`src/rtl/noc_port_arbiter.sv`:
```
// Round-robin arbiter and single-entry output register for one router output direction.
// Five sources compete; the winner's packet is registered and handed downstream via valid/ready.
module noc_port_arbiter #(
    parameter int unsigned WIDTH_PACKAGE = 50,
    parameter int unsigned NUM_SRC       = 5,
    parameter int unsigned STALL_MAX     = 255
) (
    input  logic                              clk,
    input  logic                              reset,
    input  logic [NUM_SRC-1:0]                in_valid,
    input  logic [NUM_SRC*WIDTH_PACKAGE-1:0]  in_data,
    output logic [NUM_SRC-1:0]                in_ready,
    output logic                              out_valid,
    output logic [WIDTH_PACKAGE-1:0]          out_data,
    output logic [2:0]                        out_src,
    input  logic                              out_ready,
    output logic                              stall_err
);

    localparam int unsigned PTR_W = (NUM_SRC > 1) ? $clog2(NUM_SRC) : 1;
    localparam int unsigned CNT_W = (STALL_MAX >= 256) ? $clog2(STALL_MAX + 1) : 8;

    typedef enum logic {
        EMPTY = 1'b0,
        FULL  = 1'b1
    } state_t;

    state_t               state, state_next;
    logic [PTR_W-1:0]     ptr;
    logic [PTR_W-1:0]     gnt;
    logic [PTR_W-1:0]     gnt_inc;
    logic                 found;
    logic                 drain;
    logic                 can_load;
    logic                 accept;
    logic                 stalled;
    logic [CNT_W-1:0]     stall_cnt;
    logic [WIDTH_PACKAGE-1:0] src_data [NUM_SRC];

    for (genvar g = 0; g < NUM_SRC; g++) begin : g_unpack
        assign src_data[g] = in_data[g*WIDTH_PACKAGE +: WIDTH_PACKAGE];
    end

    assign out_valid = (state == FULL);
    assign drain     = out_valid & out_ready;
    assign can_load  = (state == EMPTY) | drain;
    assign stalled   = out_valid & ~out_ready;

    // Search starts at ptr and wraps; the first requester found wins.
    always_comb begin
        int unsigned      sum;
        logic [PTR_W-1:0] idx;
        gnt   = '0;
        found = 1'b0;
        for (int unsigned k = 0; k < NUM_SRC; k++) begin
            sum = 32'(ptr) + k;
            if (sum >= NUM_SRC) begin
                sum = sum - NUM_SRC;
            end
            idx = PTR_W'(sum);
            if (!found && in_valid[idx]) begin
                found = 1'b1;
                gnt   = idx;
            end
        end
    end

    assign accept  = can_load & found & ~reset;
    assign gnt_inc = (gnt == PTR_W'(NUM_SRC - 1)) ? '0 : gnt + PTR_W'(1);

    always_comb begin
        in_ready = '0;
        if (accept) begin
            in_ready[gnt] = 1'b1;
        end
    end

    always_comb begin
        state_next = state;
        case (state)
            EMPTY: if (accept) state_next = FULL;
            FULL:  if (drain && !accept) state_next = EMPTY;
            default: state_next = EMPTY;
        endcase
    end

    always_ff @(posedge clk) begin
        if (reset) begin
            state    <= EMPTY;
            ptr      <= '0;
            out_data <= '0;
            out_src  <= '0;
        end else begin
            state <= state_next;
            if (accept) begin
                out_data <= src_data[gnt];
                out_src  <= 3'(gnt);
                ptr      <= gnt_inc;
            end
        end
    end

    // The error fires on the edge that completes the STALL_MAX-th stalled cycle.
    always_ff @(posedge clk) begin
        if (reset) begin
            stall_cnt <= '0;
            stall_err <= 1'b0;
        end else begin
            if (!out_valid || drain) begin
                stall_cnt <= '0;
            end else if (stall_cnt != '1) begin
                stall_cnt <= stall_cnt + CNT_W'(1);
            end
            if (stalled && (32'(stall_cnt) + 32'd1 >= STALL_MAX)) begin
                stall_err <= 1'b1;
            end
        end
    end

endmodule

```
`config.mk`:
```
export PLATFORM = ihp-sg13g2
export DESIGN_NAME = noc_port_arbiter
export DESIGN_NICKNAME = d
export VERILOG_FILES = /design/src/rtl/noc_port_arbiter.sv
export SDC_FILE = /design/constraint.sdc
export NUM_CORES = 1
export LEC_CHECK = 0
export BUFFER_PORTS_ARGS = -buffer_cell sg13g2_buf_2
export CELL_PAD_IN_SITES_DETAIL_PLACEMENT = 1
export CELL_PAD_IN_SITES_GLOBAL_PLACEMENT = 1
export CORE_MARGIN = 24
export CORE_UTILIZATION = 36
export CTS_BUF_LIST = sg13g2_buf_16
export DETAILED_ROUTE_END_ITERATION = 10
export GPL_ROUTABILITY_DRIVEN = 0
export PLACE_DENSITY = 0.85
export SLEW_MARGIN = 30
export SYNTH_ARGS = -nofsm -noshare
export SYNTH_HDL_FRONTEND = slang
export SYNTH_SLANG_ARGS = --single-unit
```
`constraint.sdc`:
```
create_clock -name clk -period 3.1 [get_ports clk]
set_input_delay 0.62 -clock clk [delete_from_list [all_inputs] [get_ports clk]]
set_output_delay 0.62 -clock clk [all_outputs]
set_load 0.05 [all_outputs]
```
==> results.txt, run 1 <==
The number of global-route vias before repair was 5965. TritonCTS built the clock tree. The total power is 7020 µW. The worst hold path belongs to the class reg2reg.

For this run, the leading register cell type out of synthesis is sg13g2_dfrbpq_1. The initial antenna violation count was 0. Dividing the detail-routed wire length by the instance count gives 33.1 µm. Traced cell by cell, the critical path runs through buf_2, buf_1, nand3b_1, and3_1, o21ai_1, or4_1, a221oi_1, nor4_2, nor2b_1, and2_1, buf_2.

The worst setup path is captured at a primary output. The residual overflow from global routing came out at 0. The max capacitance violation total is 0. The run finished, with violations left. The synthesized netlist occupies a cell area of 9520 µm². Along the worst path, the maximum fanout reaches 6.

Hold repair after CTS inserted 0 buffers. The worst setup path is launched from a primary input. Among cell families on the critical path, the largest total delay comes from simple AND/OR/NAND/NOR gates. Setup violations remaining at the end of the flow were counted as 0.

In the routed design, unresolved DRC markers number 0. Setup repair after global routing left no endpoint under its margin. The number of warnings issued by yosys came out at 1. The placeable core region is 25800 µm². The global-route wire length before repair is 46.5 mm.

At the end of the flow the core is filled with cells to 50.9%. The initial core utilization is 37.0%. The layout-stage area growth over the synthesis result came out at 37.7%. The fmax is 356 MHz.

The cell sitting at the root of the clock tree is a sg13g2_buf_16. The die is 211 µm wide. Averaged over all synthesized cells, the footprint is 17.1 µm². The estimated wirelength of the detail-placed design came out at 28.2 mm.

The maximum number of pins on one net before global-route repair is 17. The floorplan has 42 rows. The final period utilization came out at 90.7%. The number of primary I/O pins is 318. The H-tree depth came out at 4. The worst supply voltage drop on vdd is 8.85 mV.

Summed over all failing endpoints, the final setup total negative slack is 0 ns. The power density over cell area came out at 536 nW/µm². The most numerous cell on the critical path is sg13g2_buf_2. The first routing iteration left 308 violations. The final wirelength came out at 32.8 mm.

The count of nets left with antenna violations after detail routing is 0. The first-pass iteration count of the detailed router came out at 6. The final reports fail on fanout limit. The clock-pin slew on the worst setup and hold paths came out at 0.02 ns. The count of clock tree sinks came out at 66. The count of unique library cells instantiated by Yosys is 33. The number of nets in the finished design came out at 1235. The worst clock skew is 0.00378 ns.

The number of synthesized register bits is 66. The sequential-to-total area share from yosys stat is 34.0%. During placement, the flow inserted port buffers numbering 317. Gates resized during post-CTS repair numbered 0. The gate count after technology mapping is 556. The number of clock buffers added by TritonCTS is 17. Global routing used 9.53% of the available tracks.

The number of pins exceeding their max-slew limit in the final report came out at 0. The post-CTS setup repair buffer count is 0. The final critical delay including setup and external delays is 2.81 ns. The number of hold violations in the final report came to 0. The cell area after placement is 12300 µm². The largest stage delay on the critical path came out at 0.25 ns.

The worst pin sits at a relative slew slack of 86.3%. The proportion of layout cells with a drive suffix above 1 is 36.1%. The classification of the worst setup path is in2out. In the routed layout, each cell is associated on average with a via count of 5.57. The max-fanout violation count is 1. The number of buffers on the longest clock path is 2.

After routing the design area is 13100 µm². The leakage power is 0.774 µW. Clock latency on the worst-skew pair, taken at its later pin, is 0.21 ns.

The required time reported for the critical path endpoint came out at 2.48 ns. The die boundary height is 211 µm. The tap cell count came out at 0. The number of buffer and inverter stages on the critical path came out at 3. The pin slew with the least headroom to its limit is 0.344 ns. The slowest stage of the critical path belongs to the cell sg13g2_nor4_2. The via count of the routed design came out at 5512. The endpoint arrival time on the critical path came out at 2.19 ns.

The antenna cell count came out at 0. The die covers 44400 µm².
==> through the flow <==
step	hold WS (ns)	setup slack [ns]	instances
after global routing	0.321	0.0364	989
after floorplan	0.261	0.195	621
final	0.293	0.288	989
after CTS	0.296	0.245	989
after global placement	0.286	0.318	958
after detailed placement	0.290	0.303	958
==> power by group <==
part           switching (µW)  internal (µW)
logic                    2200           1970
registers                 104           1620
clock network             329            803
total                    2630           4390
==> cells by family (layout without fill, tap and decap cells) <==
logic type	Yosys count	in the layout	share of synthesized area, %
buf+inv	63	431	13.4
compound gates	145	145	16.3
simple gates	173	173	15.9
other cells	1	66	0.0763
mux	104	104	19.8
flops	66	66	34.0
xor+xnor	4	4	0.610
==> cells in the final DEF, fill, tap and decap left out <==
| cell | netlist | final |
|---|---|---|
| sg13g2_buf_2 | 5 | 328 |
| sg13g2_a22oi_1 | 109 | 109 |
| sg13g2_mux2_1 | 104 | 104 |
| sg13g2_nand2_1 | 66 | 66 |
| sg13g2_dfrbpq_1 | 66 | 66 |
| sg13g2_tiehi | 1 | 66 |
| sg13g2_buf_1 | 9 | 56 |
| sg13g2_nor2_1 | 32 | 32 |
| sg13g2_inv_1 | 11 | 25 |
| sg13g2_o21ai_1 | 17 | 17 |
| sg13g2_buf_16 | 14 | 17 |
| sg13g2_nor2b_1 | 13 | 13 |
| sg13g2_a21oi_1 | 11 | 11 |
| sg13g2_nor3_1 | 11 | 11 |
| sg13g2_nand2b_1 | 9 | 9 |
| sg13g2_and2_1 | 7 | 7 |
| sg13g2_a221oi_1 | 5 | 5 |
| sg13g2_and4_1 | 5 | 5 |
| sg13g2_nand3_1 | 5 | 5 |
| sg13g2_nand4_1 | 4 | 4 |
| sg13g2_or2_1 | 4 | 4 |
| sg13g2_xnor2_1 | 4 | 4 |
| sg13g2_nor2b_2 | 3 | 3 |
| sg13g2_nand3b_1 | 3 | 3 |
| sg13g2_or3_1 | 3 | 3 |
| sg13g2_nor4_2 | 3 | 3 |
| sg13g2_a21o_1 | 3 | 3 |
| sg13g2_buf_8 | 13 | 3 |
| sg13g2_nor4_1 | 2 | 2 |
| sg13g2_buf_4 | 11 | 2 |
| sg13g2_and3_1 | 1 | 1 |
| sg13g2_or4_1 | 1 | 1 |
| sg13g2_nor2_2 | 1 | 1 |
==> final timing paths <==
| check | startpoint | endpoint | slack [ns] | cells after the start |
|---|---|---|---|---|
| setup / recovery | in_valid[2] | in_ready[1] | 0.29 | 11 |
| setup reg to reg | ptr[1] | out_data[34] | 0.49 | 15 |
| hold reg to reg | stall_cnt[0] | stall_cnt[0] | 0.29 | 1 |
| hold / removal | stall_cnt[0] | stall_cnt[0] | 0.29 | 1 |
==> final cells by class <==
class                      count  area (µm²)
multi-input combinational    426        5010
clock buffer                  17         771
clock inverter                14        76.2
fill                        1903       12600
sequential                    66        3230
inverter                      11        59.9
timing repair buffer         389        3480
tie                           66         479
==> routing by layer <==
layer / vias to the layer above / GRT usage, % / part of all wire [%] / wire (µm)
Metal1: 2897 / - / - / -
Metal2: 2493 / 24.6 / 56 / 18200
Metal3: 120 / 14.4 / 42 / 13600
Metal4: 2 / 0.255 / 2.8 / 931
Metal5: - / 0 / 0.058 / 19
==> cells in the mapped netlist (all sizes together) (9+ instances only) <==
master / count / area [µm²]
a21oi: 11 / 99.8
nor2b: 16 / 156
buf: 52 / 1210
inv: 11 / 59.9
nor3: 11 / 99.8
nor2: 33 / 243
mux2: 104 / 1890
dfrbpq: 66 / 3230
nand2b: 9 / 81.6
nand2: 66 / 479
o21ai: 17 / 154
a22oi: 109 / 1180
==> worst reg2reg max path, stage by stage, from the launching register on <==
cell,delay [ns]
sg13g2_dfrbpq_1,0.24
sg13g2_buf_1,0.14
sg13g2_buf_1,0.16
sg13g2_nand2_1,0.11
sg13g2_o21ai_1,0.07
sg13g2_a221oi_1,0.12
sg13g2_o21ai_1,0.26
sg13g2_nor4_2,0.11
sg13g2_or3_1,0.23
sg13g2_nor4_2,0.17
sg13g2_buf_1,0.19
sg13g2_buf_1,0.15
sg13g2_buf_1,0.18
sg13g2_buf_1,0.20
sg13g2_a22oi_1,0.09
sg13g2_nand2_1,0.06
==> sequential cells by signal, summed over array words and instances (netlist names) <==
name and count:
ptr 3, out_src 3, out_data 50, stall_cnt 8, out_valid 1, stall_err 1
(Power assumes the default switching activity.)
==> inputs of run 2 (changes only) <==
--- a/config.mk
+++ b/config.mk
@@ -13,6 +13,7 @@
 export CTS_BUF_LIST = sg13g2_buf_16
 export DETAILED_ROUTE_END_ITERATION = 10
 export GPL_ROUTABILITY_DRIVEN = 0
+export MAX_ROUTING_LAYER = Metal4
 export PLACE_DENSITY = 0.85
 export SLEW_MARGIN = 30
 export SYNTH_ARGS = -nofsm -noshare
==> results.txt, run 2 (synthesized netlist as in run 1, its figures left out) <==
The first-pass iteration count of the detailed router is 6. The global-route wire length before repair came out at 46.5 mm. The final period utilization came out at 90.5%. In the final design database the tool counted 1235 nets. For this run, design rule violations remaining after detail routing come to 0.

TritonCTS built the clock tree. The maximum fanout encountered on the critical timing path came out at 7. The startpoint kind of the worst setup timing path is a flop. For this design, the CTS-stage hold fixing added 0 buffers.

The post-detailed-route via-to-cell ratio is 5.59. The area of combinational cells with multiple inputs is 5010 µm². In this run, CTS created clock tree buffers numbering 17. Ranked by flip-flop count, first place goes to out_data. The slowest stage of the critical path belongs to the cell sg13g2_nor2b_1. The worst supply voltage drop on vdd came out at 8.86 mV. The internal power consumption came out at 4390 µW. The final critical delay including setup and external delays is 2.81 ns. The number of buffer and inverter stages on the critical path is 3. The top cell family by delay on the critical path is simple AND/OR/NAND/NOR gates. The max capacitance violation total is 0.

The sequential cell area in the final layout came out at 3230 µm². The number of hold violations in the final report came out at 0. Traced cell by cell, the critical path runs through buf_1, buf_1, nand2_1, o21ai_1, a221oi_1, o21ai_1, nor4_2, or3_1, nor2b_1, buf_2. The count of nets left with antenna violations after detail routing is 0. The final reports fail on fanout limit. After clock tree synthesis, the repair step resized 0 gates.

The placeable core region came out at 25800 µm². The number of buffers on the longest clock path is 2. From bottom edge to top edge, the die measures 211 µm.

STA classifies the critical path endpoint as a primary output. The maximum number of pins on one net before global-route repair is 17. The antenna cell count came out at 0.

The initial utilization of the core area, before any placement, comes to 37.0%. The post-CTS setup repair buffer count came out at 0. The count of buffers added on input and output ports is 317. The leakage power came out at 0.774 µW. The run finished, with violations left.

Leaving out fill and tap cells, the most frequent cells in the layout are sg13g2_buf_2, sg13g2_a22oi_1, sg13g2_mux2_1. The die covers 44400 µm². The largest stage delay on the critical path is 0.28 ns. In this run the power density over the cells is 536 nW/µm². The final wirelength is 32.7 mm.

Headroom to the max-slew limit came out at 86.3%. The proportion of layout cells with a drive suffix above 1 came out at 36.1%. The max-fanout violation count came out at 1. Of the total power, the share spent switching nets is 37.5%.

The final standard cell area without fillers came out at 13100 µm². The estimated wirelength of the detail-placed design is 28.2 mm. The residual overflow from global routing came out at 0. The clock tree synthesis step divided the H-tree into 4 levels. The cell area after placement came out at 12300 µm².

The worst hold slack came out at 0.295 ns. The buffer type at the clock tree root is sg13g2_buf_16. The commonest non-fill, non-tap cell in the layout is sg13g2_buf_2. In the final layout, the registers with the most flip-flops are out_data (50), stall_cnt (8). The number of primary I/O pins is 318. The DRC violation total after the first TritonRoute iteration is 327.

The pin slew with the least headroom to its limit came out at 0.344 ns. The initial antenna violation count came out at 0. The power share of the combinational group came out at 59.3%. The sequential cell fraction of total power came out at 24.5%. The number of global-route vias before repair is 6010. The total track usage is 13.2%. The clock arrives with 0.00380 ns of skew. The endpoint arrival time on the critical path came out at 2.19 ns.

The floorplan row count is 42. The flip-flop count of the largest register after layout came out at 50. The required time reported for the critical path endpoint is 2.48 ns.

The clock-pin slew on the worst setup and hold paths is 0.02 ns. Across all layers, the routed design uses 5524 vias. For this design, the sink count on the clock tree is 66. The number of pins exceeding their max-slew limit in the final report is 0.

The worst setup path is of the reg2out kind. The x dimension of the die came out at 211 µm. The clock insertion delay at the later pin of the skew report is 0.21 ns. The filler cells instantiated in the layout total 1903. Per report_power, the clock group accounts for 16.2% of the total.

Setup repair after global routing left no endpoint under its margin. The routed wirelength normalized by instance count came out at 33.1 µm. The number of endpoints failing setup at the final stage is 0. For this design the total switching power over the nets is 2630 µW.

The sum of negative setup slack is 0 ns. The flow inserted 0 tap cells. The layout-stage area growth over the synthesis result came out at 37.7%.

Static timing analysis puts the maximum clock frequency at 356 MHz. The min-delay analysis places its worst path in the category reg2reg.
==> run 2: cell counts in the layout (fill, tap and decap cells not counted) <==
Identical to the previous run, type by type.
==> run 2: power by group through the flow <==
stage,clock network [µW],logic [µW],registers [µW]
CTS,1160,4170,1720
finish,1140,4170,1720
detailed placement,0,4150,1730
floorplan,0,3390,2110
global route,1200,4460,1740
global placement,0,4100,1720
==> run 2: area by class of cell <==
| type | count | area share (%) |
|---|---|---|
| inverters | 11 | 0.457 |
| multi-input cells | 426 | 38.2 |
| repair buffers | 389 | 26.6 |
| clock buffers | 17 | 5.88 |
| flip-flops and latches | 66 | 24.7 |
| tie cells | 66 | 3.65 |
| clock inverters | 14 | 0.581 |
==> run 2: routing by layer <==
metal   share of wire (%)  routed length (µm)  vias up  track usage, %
Metal1                  -                   -     2898               -
Metal2                 56               18400     2539            24.5
Metal3                 42               13700       87            14.4
Metal4                2.1                 676        0           0.255
Metal5                  0                   0        -               -
==> run 2: final timing paths <==
| check | from | endpoint | slack (ns) | cells past startpoint |
|---|---|---|---|---|
| worst max-delay path | ptr[1] | in_ready[4] | 0.29 | 10 |
| worst max register to register | ptr[1] | out_data[34] | 0.49 | 15 |
| worst min register to register | stall_cnt[0] | stall_cnt[0] | 0.29 | 1 |
| worst min-delay path | stall_cnt[0] | stall_cnt[0] | 0.29 | 1 |
==> run 2: stage by stage <==
| stage | power (µW) | instances | util [%] | setup WS, ns |
|---|---|---|---|---|
| after floorplan | 5490 | 621 | - | 0.195 |
| after global placement | 5820 | 958 | 47.6 | 0.318 |
| after detailed placement | 5890 | 958 | 47.6 | 0.303 |
| after CTS | 7050 | 989 | 50.9 | 0.245 |
| after global routing | 7400 | 989 | 50.9 | 0.0368 |
| final | 7020 | 989 | 50.9 | 0.295 |
==> inputs of run 3 (changes only) <==
--- a/config.mk
+++ b/config.mk
@@ -5,16 +5,17 @@
 export SDC_FILE = /design/constraint.sdc
 export NUM_CORES = 1
 export LEC_CHECK = 0
-export BUFFER_PORTS_ARGS = -buffer_cell sg13g2_buf_2
+export ABC_AREA = 1
+export BUFFER_PORTS_ARGS = -buffer_cell sg13g2_buf_4
 export CELL_PAD_IN_SITES_DETAIL_PLACEMENT = 1
 export CELL_PAD_IN_SITES_GLOBAL_PLACEMENT = 1
 export CORE_MARGIN = 24
-export CORE_UTILIZATION = 36
+export CORE_UTILIZATION = 35
 export CTS_BUF_LIST = sg13g2_buf_16
 export DETAILED_ROUTE_END_ITERATION = 10
 export GPL_ROUTABILITY_DRIVEN = 0
 export MAX_ROUTING_LAYER = Metal4
-export PLACE_DENSITY = 0.85
+export PLACE_DENSITY = 0.84
 export SLEW_MARGIN = 30
 export SYNTH_ARGS = -nofsm -noshare
 export SYNTH_HDL_FRONTEND = slang
==> results.txt, run 3 <==
The flow ran to the end, but the final reports show violations. The final reports fail on fanout limit. The fmax came out at 355 MHz. The number of pins exceeding their max-slew limit in the final report came out at 0. The clock tree synthesis step divided the H-tree into 4 levels. The final period utilization is 90.8%. For this run, the post-layout net count is 1643. Leaving out fill and tap cells, the most frequent cell in the layout is sg13g2_buf_4. The initial antenna violation count is 0. The type of element capturing the critical path is a primary output. The portion of synthesized cell area occupied by the leading cell type came out at 29.5%. The DRC violation total after the first TritonRoute iteration came out at 421. Data on the critical path is required at its endpoint by 2.48 ns. Of all nets on the critical path, the largest fanout is 8. The count of unique library cells instantiated by Yosys is 28. Of the synthesized area, sequential elements account for 29.5%. The first-pass iteration count of the detailed router is 6.

The max capacitance violation total is 0. The worst hold path class is reg2reg. The number of primary I/O pins came out at 318.

Ranked by flip-flop count, first place goes to out_data. The layout-stage area growth over the synthesis result is 53.1%. Summing every instance area after synthesis gives 11000 µm².

Among all cell types in the netlist, the one instantiated most often is sg13g2_nand2_1. Setup repair after global routing left no endpoint under its margin. TritonCTS built the clock tree. The startpoint kind of the worst setup timing path is a flop. In the final layout, flip-flops and latches occupy 3230 µm². The clock-pin slew on the worst setup and hold paths came out at 0.03 ns. For this run, the total global-route usage over all layers was measured as 15.3%. The via count of the routed design is 7483. For the final database, setup skew stands at 0.00731 ns. The number of hold violations in the final report is 0. The final wirelength came out at 42.3 mm.

For this run the aggregate overflow at the end of global routing stands at 0. Summed over all cells, the static leakage comes to 0.843 µW. The power density over cell area came out at 413 nW/µm². Input and output buffers added on the ports amount to 317.

The floorplan row count is 46. The wire length on Metal2 is 22.7 mm. The number of warnings issued by yosys came out at 1. The die boundary height is 225 µm. After detailed placement, the design holds a cell count of 1366. After filler insertion, the fill cell instance count of the layout stands at 2336. The area of combinational cells with multiple inputs is 6310 µm². The gate count after technology mapping came out at 961. Setup violations remaining at the end of the flow were counted as 0.

The maximum number of pins on one net before global-route repair came out at 17. The largest registers in the layout are out_data (50), stall_cnt (8). The most used flip-flop cell after synthesis is sg13g2_dfrbpq_1. The number of buffers on the longest clock path came out at 2. In this run the remaining antenna-violating nets after routing total 0. The Metal3 routed wirelength is 18.7 mm.

The antenna cell count came out at 0. STA puts the critical path data arrival time at 2.19 ns. The placeable core region came out at 30700 µm². Of the cells placed in the final design, the portion with a size suffix greater than 1 is 27.1%. The initial core utilization is 35.7%. The estimated wirelength of the detail-placed design is 36.5 mm.

The post-detailed-route via-to-cell ratio came out at 5.36. The mean post-synth cell area is 11.4 µm². The number of global-route vias before repair is 8059.

Synthesis inferred 66 register bits. The max-fanout violation count is 1. Headroom to the max-slew limit came out at 88.1%. At the pin with the least slew margin, the transition time is 0.298 ns. Yosys attributes the largest share of cell area to sg13g2_dfrbpq_1, sg13g2_nand2_1, sg13g2_a21oi_1. The final critical delay including setup and external delays is 2.81 ns. After synthesis, the most frequently instantiated cells are sg13g2_nand2_1, sg13g2_a21oi_1, sg13g2_nand3_1, sg13g2_inv_1, sg13g2_dfrbpq_1.

sg13g2_dfrbpq_1 takes more of the synthesized area than any other cell. TritonCTS created 17 clock buffers. The x dimension of the die came out at 225 µm. The clock insertion delay at the later pin of the skew report came out at 0.22 ns.

The register with the most flip-flops in the layout has 50 of them. The post-detailed-route DRC marker count came out at 0. The non-filler instance count after layout came out at 1397. The Metal4 wire length came out at 929 µm. The count of clock tree sinks is 66.

The sum of negative setup slack is 0 ns. The buffer type at the clock tree root is sg13g2_buf_16. Leaving out fill and tap cells, the most frequent cells in the layout are sg13g2_buf_4, sg13g2_nand2_1, sg13g2_a21oi_1. The tap cell count came out at 0. The global-route wire length before repair is 62.0 mm. VDD sags by at most 7.75 mV.

The routed wirelength normalized by instance count came out at 30.3 µm. The die covers 50600 µm². The worst setup path is of the reg2out kind.

The post-CTS setup repair buffer count is 0.
run 3: cell count changes after synthesis, sizes merged, moves of 13 or more:
| cell | before | now |
|---|---|---|
| o21ai | 17 | 4 |
| nor2b | 16 | 54 |
| nand2 | 66 | 209 |
| mux2 | 104 | 0 |
| nand3 | 5 | 117 |
| nor3 | 11 | 31 |
| a22oi | 109 | 2 |
| nor2 | 33 | 63 |
| buf | 52 | 70 |
| a21oi | 11 | 120 |
| nand2b | 9 | 50 |
| nand3b | 3 | 50 |
| inv | 11 | 111 |
run 3: cell families after synthesis:
family                 after synthesis  share of synthesized area (%)
AND/OR/NAND/NOR                    583                           46.6
buffers and inverters              181                           12.9
AO/OA/AOI/OAI                      128                           10.7
flip-flops                          66                           29.5
XOR/XNOR                             2                          0.265
other                                1                         0.0662
run 3: where the power goes:
part	internal [µW]	switching, µW	total [µW]
Sequential	1410	69.8	1480
Combinational	1540	2760	4310
Clock	803	339	1140
run 3: path summary, 6_finish.rpt:
kind | slack, ns | start | cells after the start | to
worst max register to register | 0.47 | ptr[1] | 20 | out_data[26]
worst max-delay path | 0.29 | ptr[1] | 16 | in_ready[0]
worst min register to register | 0.30 | out_data[15] | 2 | out_data[15]
worst min-delay path | 0.30 | out_data[15] | 2 | out_data[15]
run 3: worst max-delay path, stage by stage (launching register included):
cell	delay, ns
sg13g2_dfrbpq_1	0.24
sg13g2_buf_2	0.16
sg13g2_nand2_1	0.15
sg13g2_a21oi_1	0.12
sg13g2_nand2_2	0.09
sg13g2_nand3_1	0.07
sg13g2_nand2_2	0.13
sg13g2_nand2_2	0.07
sg13g2_nand2_1	0.05
sg13g2_nand2_1	0.04
sg13g2_nand2_1	0.06
sg13g2_nor2_2	0.10
sg13g2_nand2_1	0.16
sg13g2_nor2_1	0.15
sg13g2_nand2_1	0.14
sg13g2_nor2_1	0.10
sg13g2_buf_4	0.15
run 3: layer usage:
metal / vias to the layer above / GRT usage (%) / share of wire, %
Metal5: - / - / 0
Metal3: 111 / 17.3 / 44
Metal1: 3922 / - / -
Metal2: 3450 / 28.1 / 54
Metal4: 0 / 0 / 2.2
run 3: layout make-up:
type | count | share of cell area [%]
clock inverters | 14 | 0.454
repair buffers | 410 | 31.5
multi-input cells | 713 | 37.6
flip-flops and latches | 66 | 19.3
tie cells | 66 | 2.85
clock buffers | 17 | 4.59
inverters | 111 | 3.73
run 3: timing repair:
action | in CTS | in global routing
hold buffers | 0 | 0
endpoints found under the setup margin | 0 | 2
resized for setup | 0 | 3
run 3: through the flow:
stage	total power, µW	area (µm²)	util [%]	worst slack, ns	hold slack [ns]
final	6930	16800	54.7	0.286	0.303
after global routing	7480	16800	54.7	0.0534	0.325
after CTS	6950	16800	54.6	0.150	0.306
after detailed placement	5770	15900	51.9	0.301	0.298
after global placement	5670	15900	51.9	0.396	0.287
after floorplan	4530	11400	-	0.336	0.278
